--- src/rtl/rffe_master.sv ---
// RFFE bus master: serialises one register write or read per request onto
// a single SCLK/SDATA lane and returns read data with a parity status.
module rffe_master #(
  parameter int unsigned HALF_CYC = 2
) (
  input  logic       clk,
  input  logic       rst_n,
  input  logic       cmd_vd,
  input  logic       cmd_rd,
  input  logic [3:0] cmd_sa,
  input  logic [4:0] cmd_addr,
  input  logic [7:0] cmd_wdata,
  output logic       busy,
  output logic       done,
  output logic [7:0] rdata,
  output logic       rd_perr,
  output logic       sclk,
  output logic       sdo,
  output logic       sdo_en,
  input  logic       sdi
);

  localparam logic [3:0] ST_IDLE  = 4'd0;
  localparam logic [3:0] ST_SSC1  = 4'd1;
  localparam logic [3:0] ST_SSC2  = 4'd2;
  localparam logic [3:0] ST_CMD   = 4'd3;
  localparam logic [3:0] ST_WDATA = 4'd4;
  localparam logic [3:0] ST_PARK  = 4'd5;
  localparam logic [3:0] ST_PARK1 = 4'd6;
  localparam logic [3:0] ST_RDATA = 4'd7;
  localparam logic [3:0] ST_PARK2 = 4'd8;
  localparam logic [3:0] ST_DONE  = 4'd9;

  localparam logic [7:0] HALF_LAST = 8'(HALF_CYC - 1);

  logic [3:0]  state;
  logic [3:0]  slot_cnt;
  logic [7:0]  half_cnt;
  logic        low_half;
  logic        is_rd;
  logic [21:0] tx_sr;
  logic [7:0]  rx_sr;
  logic        rx_par;

  logic [11:0] cmd_word;
  logic        half_end;
  logic [3:0]  nxt_state;
  logic [3:0]  nxt_slot;

  assign cmd_word = {cmd_sa, 2'b01, cmd_rd, cmd_addr};
  assign half_end = (half_cnt == HALF_LAST);

  // Where the frame goes when the current slot finishes.
  always_comb begin
    nxt_state = state;
    nxt_slot  = 4'd0;
    case (state)
      ST_SSC1:  nxt_state = ST_SSC2;
      ST_SSC2:  nxt_state = ST_CMD;
      ST_CMD: begin
        if (slot_cnt == 4'd12) nxt_state = is_rd ? ST_PARK1 : ST_WDATA;
        else                   nxt_slot  = slot_cnt + 4'd1;
      end
      ST_WDATA: begin
        if (slot_cnt == 4'd8) nxt_state = ST_PARK;
        else                  nxt_slot  = slot_cnt + 4'd1;
      end
      ST_PARK1: nxt_state = ST_RDATA;
      ST_RDATA: begin
        if (slot_cnt == 4'd8) nxt_state = ST_PARK2;
        else                  nxt_slot  = slot_cnt + 4'd1;
      end
      ST_PARK, ST_PARK2: nxt_state = ST_DONE;
      default:  nxt_state = ST_IDLE;
    endcase
  end

  always_ff @(posedge clk or negedge rst_n) begin
    if (!rst_n) begin
      state    <= ST_IDLE;
      slot_cnt <= 4'd0;
      half_cnt <= 8'd0;
      low_half <= 1'b0;
      is_rd    <= 1'b0;
      tx_sr    <= 22'd0;
      rx_sr    <= 8'd0;
      rx_par   <= 1'b0;
      busy     <= 1'b0;
      done     <= 1'b0;
      rdata    <= 8'd0;
      rd_perr  <= 1'b0;
      sclk     <= 1'b0;
      sdo      <= 1'b0;
      sdo_en   <= 1'b0;
    end else begin
      done <= 1'b0;
      case (state)
        ST_IDLE: begin
          if (cmd_vd) begin
            state    <= ST_SSC1;
            busy     <= 1'b1;
            is_rd    <= cmd_rd;
            tx_sr    <= {cmd_word, ~^cmd_word, cmd_wdata, ~^cmd_wdata};
            slot_cnt <= 4'd0;
            half_cnt <= 8'd0;
            low_half <= 1'b0;
            sclk     <= 1'b0;
            sdo      <= 1'b1;
            sdo_en   <= 1'b1;
          end
        end
        ST_DONE: state <= ST_IDLE;
        default: begin
          if (!half_end) begin
            half_cnt <= half_cnt + 8'd1;
          end else begin
            half_cnt <= 8'd0;
            low_half <= ~low_half;
            if (!low_half) begin
              // Falling SCLK: release park slots and capture slave data.
              sclk <= 1'b0;
              if (state == ST_PARK || state == ST_PARK1 || state == ST_PARK2)
                sdo_en <= 1'b0;
              if (state == ST_RDATA) begin
                if (slot_cnt[3]) rx_par <= sdi;
                else             rx_sr  <= {rx_sr[6:0], sdi};
              end
            end else begin
              state    <= nxt_state;
              slot_cnt <= nxt_slot;
              case (nxt_state)
                ST_SSC2: begin
                  sclk   <= 1'b0;
                  sdo    <= 1'b0;
                  sdo_en <= 1'b1;
                end
                ST_CMD, ST_WDATA: begin
                  sclk   <= 1'b1;
                  sdo    <= tx_sr[21];
                  sdo_en <= 1'b1;
                  tx_sr  <= {tx_sr[20:0], 1'b0};
                end
                ST_PARK, ST_PARK1, ST_PARK2: begin
                  sclk   <= 1'b1;
                  sdo    <= 1'b0;
                  sdo_en <= 1'b1;
                end
                ST_RDATA: begin
                  sclk   <= 1'b1;
                  sdo    <= 1'b0;
                  sdo_en <= 1'b0;
                end
                ST_DONE: begin
                  sclk   <= 1'b0;
                  sdo    <= 1'b0;
                  sdo_en <= 1'b0;
                  busy   <= 1'b0;
                  done   <= 1'b1;
                  if (is_rd) begin
                    rdata   <= rx_sr;
                    rd_perr <= ~^{rx_sr, rx_par};
                  end
                end
                default: begin
                  sclk   <= 1'b0;
                  sdo    <= 1'b0;
                  sdo_en <= 1'b0;
                  busy   <= 1'b0;
                end
              endcase
            end
          end
        end
      endcase
    end
  end

endmodule

--- config.mk ---
export PLATFORM = asap7
export DESIGN_NAME = rffe_master
export DESIGN_NICKNAME = d
export VERILOG_FILES = /design/src/rtl/rffe_master.sv
export SDC_FILE = /design/constraint.sdc
export NUM_CORES = 1
export LEC_CHECK = 0
export BUFFER_PORTS_ARGS = -buffer_cell BUFx2_ASAP7_75t_R
export CORE_UTILIZATION = 55
export CORNER = WC
export DETAILED_ROUTE_END_ITERATION = 8
export GPL_TIMING_DRIVEN = 0
export PLACE_DENSITY = 0.76
export SLEW_MARGIN = 40
export SYNTH_ARGS = -nofsm -noshare
export SYNTH_HDL_FRONTEND = slang
export SYNTH_SLANG_ARGS = --single-unit
--- constraint.sdc ---
# times in ps, capacitances in fF
create_clock -name clk -period 570 [get_ports clk]
set_input_delay 85.5 -clock clk [delete_from_list [all_inputs] [get_ports clk]]
set_output_delay 85.5 -clock clk [all_outputs]
set_load 2 [all_outputs]
==> out/metrics.cfg, run 1 <==
[timing]
slew_viol_final = 0
final-setup-viol-count = 0
fin_crit_sh = 0.947
rsz0062_at_grt = false
finalCriticalPeriod_ps = 540
hold_slack_ps = 25.0
skew_ps = 10.4
tns_ps = 0
tightest_slew_ps = 118
fmax_ghz = 1.85
hold_violations = 0
slew-limit-headroom = 0.631

[clock_network]
postCtsSetupBuffers = 0
htreeDepth = 3
clock_latency_ps = 99
clock-sinks = 63
cts_tree = done
path_clk_slew_ps = 58
tritoncts.num_buffers = 9
post_cts_resized = 0
cts_root_buf = BUFx2
clockBufferDepth = 2
hold_buffers = 2

[power_and_ir_drop]
finalPower_mw = 0.157
p_leak_nw = 839
power.density_mw_per_mm2 = 2350
vdd_ir_drop_max_v = 0.00109

[placement]
placed_area_um2 = 65.3
dp_cells = 570
gp_congestion = 0.543
dp_hpwl_um = 769
port_buffers = 35

[synthesis]
synth_warnings = 1
avgSynthCellArea_um2 = 0.144
synthCells = 397
synthDistinctLibCells = 35
netlist_area_um2 = 57.3
ys_seq_area_frac = 0.417
ys_seq_elements = 63

[cells_and_area]
final_net_count = 532
layout-drive-gt1-share = 0.375
fin_cells = 589
fillers = 566
antenna_cells = 0
fin_area_um2 = 67.0
syn2layout_area_growth_pct = 17.1

[floorplan]
io-pin-count = 36
die_y_um = 12.2
coreArea_um2 = 101
initial_utilization = 0.565
row_count = 37
chipWidth_um = 12.2
die_area_um2 = 149

[routing]
num_vias = 3977
drt_iter0_drc = 73
drt-vias-per-instance = 6.75
detail-route-antenna-nets = 0
firstDrtPassIters = 2
routed_wl_um = 1030
wl_per_cell_um = 1.76
drc = 0

[critical_path]
cp.arrival_ps = 608
cp_max_fo = 10
critPathKind = reg2reg
worstPathRequired_ps = 639
cp-end-kind = register
cp-start-kind = register

[min_path]
min_path_type = in2async

[global_routing]
grt_pass1_wl_um = 1750
grt_use_total = 0.0893
grt_max_degree = 31
overflow = 0
grt_pass1_vias = 3908

[run]
drv_cap = 0

[status]
status = finished clean

==> through the flow <==
| stage | setup slack [ps] | util |
|---|---|---|
| CTS | 32.8 | 0.660 |
| floorplan | 83.9 | - |
| finish | 30.4 | 0.661 |
| detailed placement | 44.2 | 0.644 |
| global route | 9.90 | 0.661 |
| global placement | 46.1 | 0.638 |
==> sequential cells by signal (all words and copies together) (netlist names), 4 cells and up <==
name	flops
rx_sr	8
half_cnt	8
state	4
slot_cnt	4
tx_sr	22
rdata	8
==> path summary, 6_finish.rpt <==
path                          endpoint  slack (ps)  cells past startpoint        start
setup reg to reg              tx_sr[3]          30                      7  half_cnt[4]
max in group asynchronous    tx_sr[21]         491                      3        rst_n
hold / removal             half_cnt[2]          25                      3        rst_n
setup / recovery              tx_sr[3]          30                      7  half_cnt[4]
hold reg to reg              tx_sr[18]          92                      2    tx_sr[17]
min in group clk             tx_sr[20]          31                      4    cmd_sa[2]
==> power breakdown <==
| part | internal (mW) | switching [mW] | total (mW) |
|---|---|---|---|
| sequential | 0.0712 | 0 | 0.0714 |
| combinational | 0.00843 | 0.00810 | 0.0172 |
| clock | 0.0272 | 0.0417 | 0.0688 |
| total | 0.107 | 0.0498 | 0.157 |
==> cell usage in the layout (no fill, tap or decap), types with 2 or more instances in the layout <==
| cell | count |
|---|---|
| AND3x1 | 11 |
| AND2x2 | 15 |
| AND4x1 | 8 |
| OR2x2 | 10 |
| AO32x1 | 5 |
| OR4x1 | 2 |
| OA211x2 | 29 |
| XNOR2x2 | 25 |
| DFFASRHQNx1 | 63 |
| OA21x2 | 23 |
| OAI22x1 | 2 |
| BUFx2 | 65 |
| AO21x1 | 38 |
| OR3x1 | 7 |
| AOI21x1 | 33 |
| INVx1 | 29 |
| OAI21x1 | 9 |
| BUFx3 | 3 |
| TIEHIx1 | 63 |
| BUFx6f | 4 |
| INVx5 | 2 |
| NAND2x1 | 21 |
| NOR2x1 | 26 |
| XOR2x2 | 2 |
==> cell families after synthesis <==
logic type | Yosys count | synth area share
and+or+nand+nor | 106 | 0.173
AOI/OAI and AO/OA | 144 | 0.271
DFF | 63 | 0.417
buffers and inverters | 56 | 0.0621
xor gates and xnor gates | 27 | 0.0756
other | 1 | 0.000764
==> Yosys cell counts <==
| cell type | n | area (um2) |
|---|---|---|
| OAI22x1 | 2 | 0.292 |
| OA21x2 | 23 | 2.35 |
| AND2x2 | 15 | 1.31 |
| BUFx2 | 19 | 1.39 |
| AO221x1 | 1 | 0.146 |
| NAND2x1 | 21 | 1.84 |
| AO21x1 | 38 | 3.32 |
| OA211x2 | 29 | 3.38 |
| AND4x1 | 8 | 0.816 |
| DFFASRHQNx1 | 63 | 23.9 |
| NOR3x1 | 1 | 0.160 |
| AOI21x1 | 33 | 3.85 |
| INVx1 | 29 | 1.27 |
| AND3x1 | 11 | 0.962 |
| AO22x1 | 1 | 0.131 |
| OA22x2 | 1 | 0.146 |
| OR3x1 | 7 | 0.612 |
| BUFx3 | 3 | 0.262 |
| BUFx6f | 4 | 0.583 |
| NOR2x1 | 26 | 2.27 |
| TIEHIx1 | 1 | 0.0437 |
| AO32x1 | 5 | 0.583 |
| AOI22x1 | 1 | 0.146 |
| OAI21x1 | 9 | 1.05 |
| OR4x1 | 2 | 0.204 |
| NOR2x2 | 1 | 0.146 |
| AND5x2 | 1 | 0.292 |
| NAND2x2 | 1 | 0.146 |
| OA33x2 | 1 | 0.146 |
| OR2x2 | 10 | 0.875 |
| XNOR2x2 | 25 | 4.01 |
| XOR2x2 | 2 | 0.321 |
| INVx2 | 1 | 0.0583 |
| OR3x2 | 1 | 0.102 |
| NAND3x1 | 1 | 0.160 |
==> critical path: stages, from the launching register on <==
cell and delay [ps]:
DFFASRHQNx1 121, AND4x1 65, AND5x2 72, OAI22x1 48, OR3x1 78, BUFx3 50
OA211x2 54, AOI21x1 21
==> final cells by class <==
cell class,count,area [um2],area share
clock inverters,5,0.481,0.00718
well taps,74,2.16,0.0322
tie cells,63,2.76,0.0411
clock buffers,11,1.04,0.0154
multi-input cells,277,29.8,0.444
inverters,30,1.33,0.0198
repair buffers,40,3.40,0.0507
flip-flops and latches,63,23.9,0.356
plain buffers,26,2.23,0.0333
==> per-layer routing <==
layer | wire length, um | vias to the layer above | part of all wire | track usage
M7 | 0 | - | 0 | 0
M5 | 30 | 2 | 0.029 | 0.0235
M4 | 98 | 35 | 0.095 | 0.0289
M1 | - | 1537 | - | -
M3 | 513 | 191 | 0.50 | 0.179
M2 | 390 | 2212 | 0.38 | 0.207
M6 | 1 | 0 | 0.00097 | 0
Power figures use the tool's default switching activity.
==> inputs of run 2 (changes only) <==
- BUFFER_PORTS_ARGS: -buffer_cell BUFx2_ASAP7_75t_R -> default
- DONT_BUFFER_PORTS: default -> 1
- PLACE_DENSITY: 0.76 -> 0.73
==> run 2 against run 1 <==
Sequential share of layout area is 0.78 points higher; sequential power barely moved; via count decreased by 0.68%; setup slack improved by 13 ps; critical path type unchanged; critical endpoint is now tx_sr[14]; largest power group is now the clock network.
==> out/metrics.cfg, run 2 (same netlist as run 1, synthesis figures left out) <==
[power_and_ir_drop]
vdd_ir_drop_max_v = 0.00110
power.density_mw_per_mm2 = 2460
p_leak_nw = 803

[floorplan]
initial_utilization = 0.565
coreArea_um2 = 101
die_area_um2 = 149
row_count = 37
die_y_um = 12.2
io-pin-count = 36
chipWidth_um = 12.2

[timing]
tns_ps = 0
hold_violations = 0
fin_crit_sh = 0.923
rsz0062_at_grt = false
slew-limit-headroom = 0.559
final-setup-viol-count = 0
slew_viol_final = 0
hold_slack_ps = 13.0
finalCriticalPeriod_ps = 526
skew_ps = 8.52
tightest_slew_ps = 141
fmax_ghz = 1.90
fin_ws_ps = 43.6

[global_routing]
overflow = 0
grt_pass1_vias = 3590
grt_max_degree = 64
grt_pass1_wl_um = 1670
grt_use_total = 0.0858

[clock_network]
path_clk_slew_ps = 50
htreeDepth = 3
clock-sinks = 63
cts_tree = done
tritoncts.num_buffers = 9
clock_latency_ps = 97
clockBufferDepth = 2
cts_root_buf = BUFx2

[cells_and_area]
layout-drive-gt1-share = 0.353
antenna_cells = 0
largest_reg_flops = 22
syn2layout_area_growth_pct = 14.6
fillers = 491
final_net_count = 515
regMostFlops = tx_sr
layout_common_cells = DFFASRHQNx1 (63), TIEHIx1 (63), BUFx2 (50)
fin_area_um2 = 65.6
fin_cells = 572

[critical_path]
cp_slowest_cell = DFFASRHQNx1
worstPathRequired_ps = 637
critPathKind = reg2reg
slowest_delay_ps = 101
cp.arrival_ps = 593
cp-start-kind = register
cp_max_fo = 10
cp_cell_sequence = BUFx3, NAND2x1, NOR2x2, OAI22x1, OR3x1, OAI21x1, BUFx6f, AOI21x1
cp-end-kind = register

[routing]
wl_per_cell_um = 1.79
route.m4.wl_um = 100
firstDrtPassIters = 4
wl_m2_um = 395
detail-route-antenna-nets = 0
drc = 0
drt_iter0_drc = 83
drt-vias-per-instance = 6.91
num_vias = 3950
dr_wl_m3_um = 494
routed_wl_um = 1020

[placement]
dp_hpwl_um = 724
dpl_worst_slack_ps = 40.0
dp_cells = 533
placed_area_um2 = 62.1
port_buffers = 0
gp_congestion = 0.541

[run]
drv_cap = 0

[status]
status = finished clean

[min_path]
min_path_type = in2reg

[run 2: cell types whose count changed in the layout (fill, tap and decap cells not counted), sizes merged]
cell,previous run,this run
BUF,77,62
INV,35,33
[run 2: what timing repair did]
action / CTS / global route
setup buffers: 0 / 3
hold endpoints to repair: 65 / 17
hold buffers: 3 / 17
endpoints found under the setup margin: 0 / 1
[run 2: metrics by stage]
step	total power, mW	utilization
after floorplan	0.0843	-
after global placement	0.0847	0.613
after detailed placement	0.0847	0.613
after CTS	0.161	0.633
after global routing	0.168	0.647
final	0.161	0.647
[run 2: path summary, 6_finish.rpt]
kind                           from         to  slack [ps]  depth (start not counted)
setup / recovery           state[0]  tx_sr[14]          44                          8
hold / removal                  sdi   rx_sr[0]          13                          2
setup reg to reg           state[0]  tx_sr[14]          44                          8
hold reg to reg            tx_sr[2]   tx_sr[3]          96                          2
max in group asynchronous     rst_n   rx_sr[0]         493                          2
min in group asynchronous     rst_n   tx_sr[5]          15                          2
[run 2: power breakdown]
group | leakage (nW) | internal [mW] | switching, mW
Combinational | 619 | 0.00741 | 0.00712
Sequential | 155 | 0.0713 | 0
Clock | 29.0 | 0.0372 | 0.0373
Total | 803 | 0.116 | 0.0445
[run 2: worst max-delay path: cells and delay by family, from the launching register on]
kind / cells / cell delay, ps
simple gates: 3 / 163
compound gates: 3 / 123
buf+inv: 2 / 104
flops: 1 / 101
[run 2: final cells by class]
cell class	count	area [um2]	area share
multi-input combinational	277	29.8	0.454
sequential	63	23.9	0.364
tie	63	2.76	0.0420
buffer	26	2.23	0.0340
tap	74	2.16	0.0329
timing repair buffer	23	1.78	0.0271
clock buffer	13	1.47	0.0224
inverter	30	1.33	0.0202
clock inverter	3	0.233	0.00356
[run 2: per-layer routing]
layer / global-route usage / share of wire
M6: 0 / 0
M3: 0.160 / 0.48
M2: 0.205 / 0.39
M7: 0 / 0
M4: 0.0281 / 0.098
M5: 0.0312 / 0.032
==> inputs of run 3 (changes only) <==
- CTS_BUF_LIST: default -> BUFx4_ASAP7_75t_R BUFx8_ASAP7_75t_R
==> run 3 against run 2 <==
Utilization is 1.8 points lower; clock power decreased by 15%; register-to-register slack worse by 17 ps; fmax shrank 3.1%; clock skew shrank 2.7 ps; setup slack lost 17 ps; sequential cell count unchanged; critical endpoint is now tx_sr[2].
==> out/metrics.cfg, run 3 (same netlist as run 1, synthesis figures left out) <==
[status]
status = finished clean

[cells_and_area]
layout_common_cells = DFFASRHQNx1 (63), TIEHIx1 (63), AO21x1 (38)
fin_cells = 551
syn2layout_area_growth_pct = 11.4
final_net_count = 494
regMostFlops = tx_sr
fin_area_um2 = 63.8
final_core_util = 0.629
layout-drive-gt1-share = 0.325
antenna_cells = 0
largest_reg_flops = 22

[floorplan]
io-pin-count = 36
initial_utilization = 0.565
coreArea_um2 = 101
die_y_um = 12.2
die_area_um2 = 149
chipWidth_um = 12.2
row_count = 37

[routing]
drc = 0
num_vias = 3894
detail-route-antenna-nets = 0
dr_wl_m3_um = 467
routed_wl_um = 1010
wl_m2_um = 390
drt_iter0_drc = 48
drt-vias-per-instance = 7.07
wl_per_cell_um = 1.83
firstDrtPassIters = 4
route.m4.wl_um = 111

[placement]
dp_hpwl_um = 724
port_buffers = 0
gp_congestion = 0.541
dp_cells = 533
placed_area_um2 = 62.1
dpl_worst_slack_ps = 40.0

[critical_path]
ff2ff_setup_slack_ps = 27
cp-end-kind = register
cp.arrival_ps = 605
cp_max_fo = 10
critPathKind = reg2reg
worstPathRequired_ps = 632
cp-start-kind = register

[power_and_ir_drop]
comb_power_share = 0.089
power.density_mw_per_mm2 = 2320
switching_share = 0.298
clockPowerShare = 0.426
p_switching_mw = 0.0442
p_leak_nw = 773
seqPwrFrac = 0.485
finalPower_mw = 0.148
p_int_mw = 0.103
vdd_ir_drop_max_v = 0.000945

[timing]
slew_viol_final = 0
hold_violations = 0
fin_crit_sh = 0.953
final-setup-viol-count = 0
slew-limit-headroom = 0.547
tns_ps = 0
skew_ps = 5.85
rsz0062_at_grt = false
hold_slack_ps = 1.87
fmax_ghz = 1.84
fin_ws_ps = 27.0
finalCriticalPeriod_ps = 543
tightest_slew_ps = 145

[global_routing]
grt_pass1_wl_um = 1670
grt_use_total = 0.0856
overflow = 0
grt_pass1_vias = 3576
grt_max_degree = 64

[min_path]
min_path_type = in2async

[run]
drv_cap = 0

[clock_network]
clock_latency_ps = 92
clock-sinks = 63
clockBufferDepth = 2
cts_tree = done
path_clk_slew_ps = 32
htreeDepth = 3
tritoncts.num_buffers = 9
cts_root_buf = BUFx4

[run 3: cell count changes in the layout (fill, tap and decap cells not counted)]
cell,delta
BUFx2,-30
BUFx4,+9
BUFx10,-4
INVx2,+4
[run 3: power groups by stage]
stage                     Sequential (mW)  Combinational [mW]  Clock [mW]
after global routing               0.0717              0.0139      0.0681
after floorplan                    0.0739              0.0104           0
final                              0.0718              0.0132      0.0632
after global placement             0.0739              0.0108           0
after detailed placement           0.0739              0.0108           0
after CTS                          0.0718              0.0132      0.0639
[run 3: layer usage]
layer / part of all wire / GRT usage
M7: 0 / 0
M4: 0.11 / 0.0273
M5: 0.037 / 0.0299
M6: 0 / 0
M2: 0.39 / 0.206
M3: 0.46 / 0.160
[run 3: path summary, 6_finish.rpt]
check                                  from     endpoint  cells past startpoint
min in group clk                  cmd_sa[1]    tx_sr[19]                      3
worst min register to register     rx_sr[7]     rx_sr[7]                      1
worst max-delay path            half_cnt[4]     tx_sr[2]                      7
worst min-delay path                  rst_n     tx_sr[5]                      1
worst max register to register  half_cnt[4]     tx_sr[2]                      7
max in group asynchronous             rst_n  slot_cnt[1]                      1
[run 3: final cells by class]
cell class | instances | area, um2
Tap cell | 74 | 2.16
Clock inverter | 7 | 0.467
Sequential cell | 63 | 23.9
Tie cell | 63 | 2.76
Timing Repair Buffer | 2 | 0.248
Inverter | 30 | 1.33
Buffer | 26 | 2.23
Clock buffer | 9 | 0.919
Multi-Input combinational cell | 277 | 29.8
Fill cell | 504 | 37.7
[run 3: worst max-delay path, stage by stage (launching register included)]
cell and delay [ps]:
DFFASRHQNx1 114, AND4x1 66, AND5x2 72, OAI22x1 49, OR3x1 79, BUFx3 51
OA211x2 56, AOI21x1 21
[run 3: timing repair]
| item | in CTS | in global routing |
|---|---|---|
| hold buffers | 2 | 0 |
| endpoints found under the setup margin | 0 | 0 |
| setup buffers | 0 | 0 |
| hold endpoints to repair | 65 | 0 |
